**config.mk**
```make
export PLATFORM = asap7
export DESIGN_NAME = wdog_seq_timer
export DESIGN_NICKNAME = d
export VERILOG_FILES = /design/src/rtl/wdog_pkg.sv /design/src/rtl/wdog_key_fsm.sv /design/src/rtl/wdog_seq_timer.sv
export SDC_FILE = /design/constraint.sdc
export NUM_CORES = 1
export LEC_CHECK = 0
export BUFFER_PORTS_ARGS = -buffer_cell BUFx2_ASAP7_75t_R
export CORE_MARGIN = 1.5
export CORE_UTILIZATION = 55
export CORNER = BC
export CTS_BUF_LIST = BUFx4_ASAP7_75t_R
export CTS_CLUSTER_DIAMETER = 50
export DETAILED_ROUTE_END_ITERATION = 8
export PLACE_DENSITY = 0.88
export SYNTH_ARGS = -nofsm -noshare
export SYNTH_HDL_FRONTEND = slang
export SYNTH_SLANG_ARGS = --single-unit
```
**constraint.sdc**
```tcl
# times in ps, capacitances in fF
create_clock -name clk -period 285 [get_ports clk]
set_input_delay 28.5 -clock clk [delete_from_list [all_inputs] [get_ports clk]]
set_output_delay 28.5 -clock clk [all_outputs]
set_load 2 [all_outputs]
```
**src/rtl/wdog_pkg.sv**
```systemverilog
// Shared constants for the watchdog: register map, key values, unlock ports
// and the key-sequence FSM state/mode encodings.
package wdog_pkg;

    localparam logic [3:0] ADDR_STATUS   = 4'h0;
    localparam logic [3:0] ADDR_LOAD     = 4'h1;
    localparam logic [3:0] ADDR_WARN     = 4'h2;
    localparam logic [3:0] ADDR_PRESC    = 4'h3;
    localparam logic [3:0] ADDR_WINDOW   = 4'h4;
    localparam logic [3:0] ADDR_COUNT    = 4'h5;
    localparam logic [3:0] ADDR_KEY      = 4'h8;
    localparam logic [3:0] ADDR_UNLOCK_A = 4'hA;
    localparam logic [3:0] ADDR_UNLOCK_K = 4'hE;

    localparam logic [7:0] KEY_01 = 8'h01;
    localparam logic [7:0] KEY_0F = 8'h0F;
    localparam logic [7:0] KEY_AA = 8'hAA;
    localparam logic [7:0] KEY_55 = 8'h55;

    typedef enum logic [1:0] {
        SEQ_IDLE  = 2'd0,
        SEQ_STEP1 = 2'd1,
        SEQ_STEP2 = 2'd2
    } seq_state_e;

    typedef enum logic [1:0] {
        MODE_ENA  = 2'd0,
        MODE_DIS  = 2'd1,
        MODE_KICK = 2'd2
    } seq_mode_e;

endpackage

```
**src/rtl/wdog_key_fsm.sv**
```systemverilog
// Three-step key/unlock/key sequence checker. Emits one-cycle ena/dis/kick
// pulses in the cycle the final key write is presented.
module wdog_key_fsm
    import wdog_pkg::*;
(
    input  logic       clk,
    input  logic       rst_n,
    input  logic       write,
    input  logic       read,
    input  logic [3:0] addr,
    input  logic [7:0] key_data,
    input  logic       wdog_en,
    input  logic       timeout,
    output logic       ena_pulse,
    output logic       dis_pulse,
    output logic       kick_pulse,
    output logic [1:0] state_dbg
);

    seq_state_e state_q, state_d;
    seq_mode_e  mode_q, mode_d;
    logic       key_wr;

    assign key_wr    = write && (addr == ADDR_KEY);
    assign state_dbg = state_q;

    always_ff @(posedge clk or negedge rst_n) begin
        if (!rst_n) begin
            state_q <= SEQ_IDLE;
            mode_q  <= MODE_ENA;
        end else begin
            state_q <= state_d;
            mode_q  <= mode_d;
        end
    end

    always_comb begin
        state_d    = state_q;
        mode_d     = mode_q;
        ena_pulse  = 1'b0;
        dis_pulse  = 1'b0;
        kick_pulse = 1'b0;
        // After expiry the watchdog can only be recovered by reset.
        if (timeout) begin
            state_d = SEQ_IDLE;
        end else begin
            case (state_q)
                SEQ_IDLE: begin
                    if (key_wr) begin
                        if (key_data == KEY_01 && !wdog_en) begin
                            state_d = SEQ_STEP1;
                            mode_d  = MODE_ENA;
                        end else if (key_data == KEY_0F && wdog_en) begin
                            state_d = SEQ_STEP1;
                            mode_d  = MODE_DIS;
                        end else if (key_data == KEY_AA && wdog_en) begin
                            state_d = SEQ_STEP1;
                            mode_d  = MODE_KICK;
                        end
                    end
                end
                SEQ_STEP1: begin
                    // A simultaneous read and write counts as a write.
                    if (write) begin
                        state_d = SEQ_IDLE;
                    end else if (read) begin
                        if ((mode_q == MODE_KICK) ? (addr == ADDR_UNLOCK_K)
                                                  : (addr == ADDR_UNLOCK_A)) begin
                            state_d = SEQ_STEP2;
                        end else begin
                            state_d = SEQ_IDLE;
                        end
                    end
                end
                SEQ_STEP2: begin
                    if (write || read) begin
                        state_d = SEQ_IDLE;
                        if (key_wr) begin
                            case (mode_q)
                                MODE_ENA:  ena_pulse  = (key_data == KEY_0F);
                                MODE_DIS:  dis_pulse  = (key_data == KEY_01);
                                MODE_KICK: kick_pulse = (key_data == KEY_55);
                                default:   ;
                            endcase
                        end
                    end
                end
                default: state_d = SEQ_IDLE;
            endcase
        end
    end

endmodule

```
**src/rtl/wdog_seq_timer.sv**
```systemverilog
// Windowed watchdog timer with prescaler, early-warning pulse and a
// key-sequence protected enable/disable/kick interface.
module wdog_seq_timer
    import wdog_pkg::*;
#(
    parameter int CNT_W  = 16,
    parameter int PRE_W  = 8,
    parameter int DATA_W = 32
) (
    input  logic              clk,
    input  logic              rst_n,
    input  logic              write,
    input  logic              read,
    input  logic [3:0]        addr,
    input  logic [DATA_W-1:0] wdata,
    output logic [DATA_W-1:0] rdata,
    output logic              wdog_en,
    output logic              warn,
    output logic              timeout
);

    localparam logic [CNT_W-1:0] CNT_ONE = CNT_W'(1);
    localparam logic [PRE_W-1:0] PRE_ONE = PRE_W'(1);

    logic [CNT_W-1:0]  load_q, load_d, warn_val_q, warn_val_d;
    logic [CNT_W-1:0]  window_q, window_d, count_q, count_d, count_dec;
    logic [PRE_W-1:0]  presc_q, presc_d, pre_q, pre_d;
    logic              wdog_en_q, wdog_en_d, timeout_q, timeout_d;
    logic              wfault_q, wfault_d, warn_q, warn_d;
    logic [DATA_W-1:0] rdata_q, rdata_d;
    logic              ena_pulse, dis_pulse, kick_pulse, tick, cfg_wr;
    logic [1:0]        fsm_state;
    logic              wdata_unused;

    wdog_key_fsm u_key_fsm (
        .clk        (clk),
        .rst_n      (rst_n),
        .write      (write),
        .read       (read),
        .addr       (addr),
        .key_data   (wdata[7:0]),
        .wdog_en    (wdog_en_q),
        .timeout    (timeout_q),
        .ena_pulse  (ena_pulse),
        .dis_pulse  (dis_pulse),
        .kick_pulse (kick_pulse),
        .state_dbg  (fsm_state)
    );

    assign tick         = (pre_q == presc_q);
    assign count_dec    = count_q - CNT_ONE;
    assign cfg_wr       = write && !wdog_en_q;
    assign wdata_unused = ^wdata;

    always_ff @(posedge clk or negedge rst_n) begin
        if (!rst_n) begin
            load_q     <= '1;
            warn_val_q <= '0;
            presc_q    <= '0;
            window_q   <= '0;
            count_q    <= '0;
            pre_q      <= '0;
            wdog_en_q  <= 1'b0;
            timeout_q  <= 1'b0;
            wfault_q   <= 1'b0;
            warn_q     <= 1'b0;
            rdata_q    <= '0;
        end else begin
            load_q     <= load_d;
            warn_val_q <= warn_val_d;
            presc_q    <= presc_d;
            window_q   <= window_d;
            count_q    <= count_d;
            pre_q      <= pre_d;
            wdog_en_q  <= wdog_en_d;
            timeout_q  <= timeout_d;
            wfault_q   <= wfault_d;
            warn_q     <= warn_d;
            rdata_q    <= rdata_d;
        end
    end

    always_comb begin
        load_d     = load_q;
        warn_val_d = warn_val_q;
        presc_d    = presc_q;
        window_d   = window_q;
        count_d    = count_q;
        pre_d      = pre_q;
        wdog_en_d  = wdog_en_q;
        timeout_d  = timeout_q;
        wfault_d   = wfault_q;
        warn_d     = 1'b0;
        rdata_d    = '0;

        if (cfg_wr) begin
            case (addr)
                ADDR_LOAD:   load_d     = wdata[CNT_W-1:0];
                ADDR_WARN:   warn_val_d = wdata[CNT_W-1:0];
                ADDR_PRESC:  presc_d    = wdata[PRE_W-1:0];
                ADDR_WINDOW: window_d   = wdata[CNT_W-1:0];
                default:     ;
            endcase
        end

        // Counter freezes once expired; kick has priority over a same-cycle expiry.
        if (ena_pulse) begin
            wdog_en_d = 1'b1;
            count_d   = load_q;
            pre_d     = '0;
        end else if (dis_pulse) begin
            wdog_en_d = 1'b0;
        end else if (wdog_en_q && !timeout_q) begin
            if (kick_pulse) begin
                if (window_q != '0 && count_q > window_q) begin
                    wfault_d  = 1'b1;
                    timeout_d = 1'b1;
                end else begin
                    count_d = load_q;
                    pre_d   = '0;
                end
            end else begin
                pre_d = tick ? '0 : pre_q + PRE_ONE;
                if (tick) begin
                    if (count_q <= CNT_ONE) timeout_d = 1'b1;
                    if (count_q != '0) begin
                        count_d = count_dec;
                        warn_d  = (count_dec == warn_val_q);
                    end
                end
            end
        end

        if (read && !write) begin
            case (addr)
                ADDR_STATUS: rdata_d = DATA_W'({fsm_state, wfault_q, timeout_q, wdog_en_q});
                ADDR_LOAD:   rdata_d = DATA_W'(load_q);
                ADDR_WARN:   rdata_d = DATA_W'(warn_val_q);
                ADDR_PRESC:  rdata_d = DATA_W'(presc_q);
                ADDR_WINDOW: rdata_d = DATA_W'(window_q);
                ADDR_COUNT:  rdata_d = DATA_W'(count_q);
                default:     rdata_d = '0;
            endcase
        end
    end

    assign rdata   = rdata_q;
    assign wdog_en = wdog_en_q;
    assign warn    = warn_q;
    assign timeout = timeout_q;

endmodule

```
Word level (Yosys, flattened, before mapping)

Index checks and enable logic that the tools add are counted.

Flip-flop bits (word level): 120
Bits in latches: 0
RAM bits: 0
ROM bits: 0
Output and inout bits: 35
Word-level logic and storage cells: 135
Memories kept: 0

Add/subtract/negate cells: 2
Multiply operators: 0
Div/mod/pow operators: 0
Order comparisons: 2
Eq/ne operators: 25
Shift operators: 0
Multiplexer cells: 56
Bitwise logic cells: 3
Reduce and logical (&&, ||, !) cells: 34

Operators with widths:

| kind                  | number |
|---|---|
| $mux 16               | 8 |
| $pmux 16 s6           | 1 |
| $mux 8                | 6 |
| $reduce_bool 16->1    | 2 |
| $mux 1                | 28 |
| $mux 2                | 12 |
| $eq 16x16->1          | 1 |
| $gt 16x16->1          | 1 |
| $le 16x1->1 const B   | 1 |
| $sub 16x1->16 const B | 1 |
| $eq 4x4->1 const B    | 3 |
| $reduce_and 5->1      | 2 |
| $reduce_bool 3->1     | 3 |
| $add 8x1->8 const B   | 1 |
| $eq 4x2->1 const B    | 2 |
| $eq 4x3->1 const B    | 2 |
| $eq 8x1->1 const B    | 1 |
| $eq 8x4->1 const B    | 1 |
| $eq 8x7->1 const B    | 1 |
| $eq 8x8->1            | 1 |
| $eq 8x8->1 const B    | 1 |
| $logic_and 1x1->1     | 8 |
| $reduce_and 2->1      | 4 |
| $reduce_and 4->1      | 2 |
| other kinds (18)      | 29 |

Logic depth before layout (Yosys ltp)

Gate-level depths: netlist (run 1).

Depth after elaboration: 10
Mapped depth: 10

Hierarchy

From an unflattened synthesis (run 1), not the netlist that was laid out.

Cell total of the unflattened synthesis: 702
Area total of the unflattened synthesis: 98.575 um2

By module, submodules not included:

| module         | instances | cells each | area an instance (um2) | sequential area each (um2) |
|---|---|---|---|---|
| wdog_seq_timer | 1         | 643        | 92.044                 | 37.908 |
| wdog_key_fsm   | 1         | 59         | 6.532                  | 1.516 |

Least setup slack after synthesis (run 1)

No wires, ideal clock.

Path type: register -> register
From: register count_q[0]
To: register warn_q (netlist: warn)
Library setup time: 14.9 ps
Arrival time: 245.1 ps
Required time: 270.1 ps
Slack: 24.9 ps
Cell stages (with the launch flop): 10
Buffers on the path: 1
Period minus slack after synthesis: 260.1 ps
Cells stage by stage: DFFASRHQNx1 BUFx2 AND4x1 AND3x1 AND2x2 INVx1 OR3x1 XNOR2x2 AND4x1 AND4x1

Longest elaborated chain between the ends: 8
Elaborated cells between the ends (all ways): 9
Those cells by class: add/sub: 1; eq/ne: 1; mux: 6; reduce/logical: 1

Ends and longest elaborated chain:

| what                   | RTL line              | text |
|---|---|---|
| from (decl)            | wdog_seq_timer.sv:26  | `logic [CNT_W-1:0] window_q, window_d, count_q, count_d, count_dec;` |
| from (signal assigned) | wdog_seq_timer.sv:73  | `count_q <= count_d;` |
| $sub 16x1->16          | wdog_seq_timer.sv:51  | `assign count_dec = count_q - CNT_ONE;` |
| $eq 16x16->1           | wdog_seq_timer.sv:128 | `warn_d = (count_dec == warn_val_q);` |
| $mux 1 (*)             | wdog_seq_timer.sv:126 | `if (count_q != '0) begin` |
| $mux 1 (*)             | wdog_seq_timer.sv:124 | `if (tick) begin` |
| $mux 1 (*)             | wdog_seq_timer.sv:114 | `if (kick_pulse) begin` |
| $mux 1 (*)             | wdog_seq_timer.sv:113 | `end else if (wdog_en_q && !timeout_q) begin` |
| $mux 1 (*)             | wdog_seq_timer.sv:111 | `end else if (dis_pulse) begin` |
| $mux 1 (*)             | wdog_seq_timer.sv:107 | `if (ena_pulse) begin` |
| via warn_d             | wdog_seq_timer.sv:29  | `logic wfault_q, wfault_d, warn_q, warn_d;` |
| to (signal assigned)   | wdog_seq_timer.sv:78  | `warn_q <= warn_d;` |
| to (decl)              | wdog_seq_timer.sv:29  |  |

The timed path passes the listed nets; every way through them passes the cells marked *.
A chain may end at the register's enable or synchronous reset.

Worst setup path after layout (run 1)

From: register count_q[1]
To: register count_q[15]

Longest elaborated chain between the ends: 7
Elaborated cells between the ends (all ways): 13
Those cells by class: add/sub: 1; order compare: 1; eq/ne: 1; mux: 6; reduce/logical: 4

Ends and longest elaborated chain:

| what          | RTL line |
|---|---|
| $sub 16x1->16 | wdog_seq_timer.sv:51 |
| $mux 16       | wdog_seq_timer.sv:126 |
| $mux 16       | wdog_seq_timer.sv:124 |
| $mux 16       | wdog_seq_timer.sv:114 |
| $mux 16       | wdog_seq_timer.sv:113 |
| $mux 16       | wdog_seq_timer.sv:111 |
| $mux 16       | wdog_seq_timer.sv:107 |

Parallel ways exist; a longest one is shown, timed or not. The select of a mux whose other input is x is not followed.

==> flow_metrics.tcl, run 1 <==
set metrics [dict create \
    worst_slack_ps 15.1 \
    pwr-share-clk 0.379 \
    n_fill_cell 876 \
    die_h_microns 16.6 \
    setup_viol_count_final 0 \
    avgSynthCellArea_sq_um 0.136 \
    clock_tree.htree_level_count 3 \
    gr-usage-all-layers 0.100 \
    fin_crit_sh 0.947 \
    syn_area_sq_um 101 \
    cts_resized 0 \
    finClkSkew_ps 6.36 \
    synth_top_area_share 0.389 \
    cts_root_buf "BUFx4" \
    critical_path_peak_fanout 12 \
    dpl.hpwl_mm 1.73 \
    synthArstFlopShare 1.00 \
    postCtsHoldBufs 16 \
    final_util 0.640 \
    vias 7707 \
    avgViaCountPerCell 7.57 \
    worstMarginPinSlew_ps 139 \
    core_sq_um 179 \
    synth_most_common_cell "DFFASRHQNx1" \
    design_area_sq_um 115 \
    netSwitchingPower_mw 0.271 \
    clk_pin_slew_ps 25 \
    clock_latency_ps 54 \
    cts_buffers 9 \
    initial_core_util 0.565 \
    grt_max_degree 36 \
    clk_path_buf_depth 2 \
    yosys_most_used_dff "DFFASRHQNx1" \
    synth_common_cells "DFFASRHQNx1 (104), AO21x1 (97), NOR2x1 (86)" \
    outcome "completed" \
    die_area_sq_um 275 \
    ys_warn_count 1 \
    io_buffers 42 \
    leakage_nw 67.7 \
    m4_length_microns 335 \
    postCtsSetupBuffers 0 \
    end_kind "flip-flop" \
    ir_worst_vdd_mv 3.66 \
    rows 49 \
    period_needed_ps 270 \
    worst-setup-path-type "reg2reg" \
    cts.sinks 104 \
    start_kind "flip-flop" \
    drive_gt1_frac 0.285 \
    gr-total-overflow 0 \
    power_density_mw_per_mm2 7000 \
    synth.area.top_cells "DFFASRHQNx1 (39%), AO21x1 (8.4%), NOR2x1 (7.4%), XNOR2x2 (6.5%), BUFx2 (4.8%)" \
    switching_share 0.337 \
    drv_slew 0 \
    wl_per_cell_microns 2.26 \
    ios 75 \
    nets 955 \
    gp_congestion 0.592 \
    drc 0 \
    antennaDiodeCount 0 \
    grt_pass1_vias 6840 \
    ys_seq_elements 104 \
    wl_m2_microns 714 \
    hold_viol_final 0 \
    die_w_microns 16.6 \
    critPathRequiredTime_ps 324 \
    ant_nets 0 \
    fmax_ghz 3.71 \
    yosysTopAreaCell "DFFASRHQNx1" \
    synthToLayoutAreaGrowth_pct 13.3 \
    firstDrtPassIters 4 \
    place_ws_ps 17.3 \
    fin_tns_setup_ps 0 \
    rsz0062_at_grt "no" \
    p_int_mw 0.533 \
    dr_wl_m3_mm 1.17 \
    grt_pass1_wl_mm 3.58 \
    combPwrFrac 0.112 \
    ys_types 38 \
    cts_tree "built" \
    holdCritPathClass "in2reg" \
    power_frac_seq 0.508 \
    slew_headroom 0.565 \
    seq_area_frac_synth 0.389 \
    routed_wl_mm 2.30 \
    cap_viol_max_count 0 \
    worstPathArrival_ps 309 \
    placed_area_sq_um 111 \
    power_mw 0.804 \
    dr.first_iter.drc_count 237 \
    synthCells 744 \
]
==> sequential cells by signal, summed over array words and instances, names as in the netlist, 2 cells and up <==
name,count
pre_q,8
window_q,16
presc_q,8
count_q,16
u_key_fsm.state_dbg,2
rdata,16
u_key_fsm.mode_q,2
load_q,16
warn_val_q,16
==> layout make-up <==
| cell class | count | area [sq um] | area share |
|---|---|---|---|
| clock buffer | 9 | 0.919 | 0.00800 |
| multi-input combinational | 498 | 53.3 | 0.465 |
| clock inverter | 7 | 0.889 | 0.00775 |
| tie | 120 | 5.25 | 0.0457 |
| tap | 98 | 2.86 | 0.0249 |
| sequential | 104 | 39.4 | 0.343 |
| timing repair buffer | 114 | 9.11 | 0.0794 |
| inverter | 68 | 2.97 | 0.0259 |
==> critical path, stage by stage, from the launching register on <==
cell and delay [ps]:
DFFASRHQNx1 55, INVx1 29, OA211x2 28, AO22x1 18
AO21x1 15, AOI211x1 21, OAI21x1 26, BUFx3 29
AO21x1 15, AO22x1 19
==> worst paths after layout <==
kind / from / to / slack [ps] / cells past startpoint
hold reg to reg: wfault_q / wfault_q / 42 / 1
min in group asynchronous: rst_n / warn_val_q[14] / 3 / 2
hold / removal: wdata[10] / load_q[10] / 2 / 3
setup reg to reg: count_q[1] / count_q[15] / 15 / 9
setup / recovery: count_q[1] / count_q[15] / 15 / 9
max in group asynchronous: rst_n / presc_q[6] / 187 / 4
==> metal layers <==
| layer | global-route usage | part of all wire |
|---|---|---|
| M7 | 0 | 0 |
| M6 | 0 | 0 |
| M5 | 0.0300 | 0.034 |
| M4 | 0.0227 | 0.15 |
| M3 | 0.208 | 0.51 |
| M2 | 0.225 | 0.31 |
==> cells in the final DEF (no fill, tap or decap), drive strengths merged, types with 5 or more instances in the layout <==
cell type	netlist	final
OR3	16	16
AO221	5	5
OA21	26	26
NOR2	86	86
TIEHI	1	104
AO21	97	97
OAI22	33	33
AND3	23	23
INV	68	74
DFFASRHQN	104	104
AND2	24	24
NAND2	25	25
OA211	17	17
AOI21	8	8
XNOR2	41	41
TIELO	1	16
OAI21	5	5
BUF	72	123
AND4	31	31
AO22	6	6
OR4	8	8
XOR2	8	8
OR2	6	6
AND5	8	8
==> power groups by stage <==
stage | Clock, mW | Combinational, mW | Sequential, mW
after global placement | 0 | 0.0818 | 0.422
after global routing | 0.320 | 0.0953 | 0.409
after floorplan | 0 | 0.0567 | 0.422
after CTS | 0.304 | 0.0874 | 0.408
after detailed placement | 0 | 0.0826 | 0.422
final | 0.305 | 0.0904 | 0.408
==> cell families (layout without fill, tap and decap cells) <==
| family | Yosys count | after routing | synth area share |
|---|---|---|---|
| flops | 104 | 104 | 0.389 |
| compound gates | 216 | 216 | 0.236 |
| buf+inv | 140 | 198 | 0.0832 |
| xor+xnor | 49 | 49 | 0.0776 |
| fa+ha+maj | 1 | 1 | 0.00130 |
| simple gates | 232 | 232 | 0.211 |
| other cells | 2 | 120 | 0.000864 |
==> stage by stage <==
| stage | instances | hold slack (ps) |
|---|---|---|
| 3_5_place_dp | 981 | 41.0 |
| 3_3_place_gp | 981 | 40.4 |
| 4_1_cts | 1013 | 0.0854 |
| 2_1_floorplan | 862 | 2.71 |
| 6_report | 1018 | 1.82 |
| 5_1_grt | 1018 | 0.302 |
No activity file was read; power rests on OpenSTA's default activity.
==> inputs of run 2 (changes only) <==
- CORE_ASPECT_RATIO: not set -> 0.9
- CTS_CLUSTER_DIAMETER: 50 -> not set
- REMOVE_ABC_BUFFERS: not set -> 1
==> run 2 against run 1 <==
Compared with the run above:
- the run now ends with negative hold slack unresolved
- power shrank 0.76%
- clock power shrank 3%
- count of clock-buffer cells in the layout is the same
- clock skew shrank 0.79 ps
- sequential share of layout area shrank 0.13 points
- largest power group unchanged
- critical endpoint unchanged
- via count shrank 2.2%
- non-clock buffer count grew 5
==> flow_metrics.tcl, run 2 (same netlist as run 1, synthesis figures left out) <==
set metrics [dict create \
    drv_slew 0 \
    die_h_microns 15.9 \
    core_sq_um 181 \
    avgViaCountPerCell 7.40 \
    worstMarginPinSlew_ps 121 \
    ant_nets 0 \
    ios 75 \
    combPwrFrac 0.115 \
    hold_viol_final 1 \
    end_kind "flip-flop" \
    seqCellArea_sq_um 39.4 \
    dr_wl_m3_mm 1.10 \
    place_ws_ps 13.7 \
    grt_pass1_vias 6830 \
    clock_tree.htree_level_count 3 \
    routed_wl_mm 2.22 \
    fmax_ghz 3.63 \
    nets 960 \
    critical_path_peak_fanout 15 \
    clk_pin_slew_ps 26 \
    critPathRequiredTime_ps 325 \
    dr.first_iter.drc_count 203 \
    die_w_microns 17.3 \
    cpMostUsedCell "AO22x1" \
    slew_headroom 0.622 \
    wl_m2_microns 714 \
    leakage_nw 68.4 \
    crit_path_cell_trace "XNOR2x2, OA211x2, AO22x1, AO21x1, AOI211x1, OAI21x1, BUFx3, NAND2x1, AO22x1" \
    multi_input_area_sq_um 53.3 \
    wl_per_cell_microns 2.18 \
    cap_viol_max_count 0 \
    worst_slack_ps 9.32 \
    worstPathArrival_ps 316 \
    rsz0062_at_grt "no" \
    start_kind "flip-flop" \
    cts_buffers 9 \
    gp_congestion 0.595 \
    hold_ws_ps -0.566 \
    final_cell_mix "DFFASRHQNx1 (104), TIEHIx1 (104), AO21x1 (97), NOR2x1 (86), INVx1 (68)" \
    final_util 0.637 \
    m4_length_microns 334 \
    gr-usage-all-layers 0.0993 \
    grt_max_degree 32 \
    period_needed_ps 276 \
    power_density_mw_per_mm2 6920 \
    setup_viol_count_final 0 \
    synthToLayoutAreaGrowth_pct 13.8 \
    outcome "finished, violations left" \
    cp_slowest_cell "DFFASRHQNx1" \
    switching_share 0.333 \
    path_buf_inv 1 \
    drive_gt1_frac 0.289 \
    vias 7536 \
    violations "negative hold slack" \
    firstDrtPassIters 4 \
    max_stage_delay_ps 57 \
    drc 0 \
    netSwitchingPower_mw 0.265 \
    finClkSkew_ps 5.57 \
    fin_crit_sh 0.967 \
    cts.sinks 104 \
    p_int_mw 0.532 \
    die_area_sq_um 275 \
    cts_root_buf "BUFx4" \
    holdCritPathClass "in2async" \
    n_fill_cell 909 \
    crit_path_start "count_q[3]" \
    power_frac_seq 0.512 \
    r2r_start "count_q[3]" \
    grt_pass1_wl_mm 3.48 \
    clock_latency_ps 54 \
    dpl.hpwl_mm 1.68 \
    antennaDiodeCount 0 \
    io_buffers 42 \
    gr-total-overflow 0 \
    pwr-share-clk 0.373 \
    ir_worst_vdd_mv 2.97 \
    worst-setup-path-type "reg2reg" \
    rows 47 \
    initial_core_util 0.560 \
    cts_tree "built" \
    cts_resized 0 \
    critPathTopFamily "compound AO/OA/AOI/OAI gates" \
    clk_path_buf_depth 2 \
]
==> run 2: layer usage <==
metal	part of all wire	global-route usage	vias up
M7	0	0	-
M6	0	0	0
M5	0.032	0.0287	0
M4	0.15	0.0348	61
M3	0.50	0.200	627
M2	0.32	0.221	4062
M1	-	-	2786
==> run 2: power by group through the flow <==
stage	clock network, mW	registers (mW)	logic [mW]
global route	0.313	0.408	0.0970
finish	0.297	0.408	0.0919
CTS	0.298	0.408	0.0892
floorplan	0	0.422	0.0441
global placement	0	0.422	0.0827
detailed placement	0	0.422	0.0829
==> run 2: stage by stage <==
| stage | hold WS, ps | TNS, ps | std cells | instance area (sq um) | power [mW] |
|---|---|---|---|---|---|
| 2_1_floorplan | 2.71 | -478 | 790 | 101 | 0.466 |
| 3_3_place_gp | 40.5 | 0 | 976 | 111 | 0.505 |
| 3_5_place_dp | 41.5 | 0 | 976 | 111 | 0.505 |
| 4_1_cts | 0.0120 | 0 | 1012 | 115 | 0.795 |
| 5_1_grt | 0.193 | 0 | 1019 | 115 | 0.819 |
| 6_report | -0.566 | 0 | 1019 | 115 | 0.798 |
==> run 2: final timing paths <==
kind	slack (ps)	cells past startpoint	endpoint
worst max register to register	9	9	count_q[15]
max in group asynchronous	194	4	pre_q[7]
worst min register to register	42	1	wfault_q
min in group clk	6	3	u_key_fsm.state_dbg[1]
worst max-delay path	9	9	count_q[15]
worst min-delay path	-0.6	2	rdata[4]
==> run 2: repair_timing <==
item | 4_1_cts | 5_1_grt
setup endpoints to repair | 0 | 3
hold buffers | 20 | 5
endpoints found under the hold margin | 73 | 13
setup buffers | 0 | 2
==> run 2: area by class of cell <==
cell class / instances / area share
clock buffers: 9 / 0.00797
clock inverters: 7 / 0.00734
inverters: 68 / 0.0258
multi-input cells: 498 / 0.463
flip-flops and latches: 104 / 0.342
well taps: 94 / 0.0238
tie cells: 120 / 0.0456
repair buffers: 119 / 0.0844
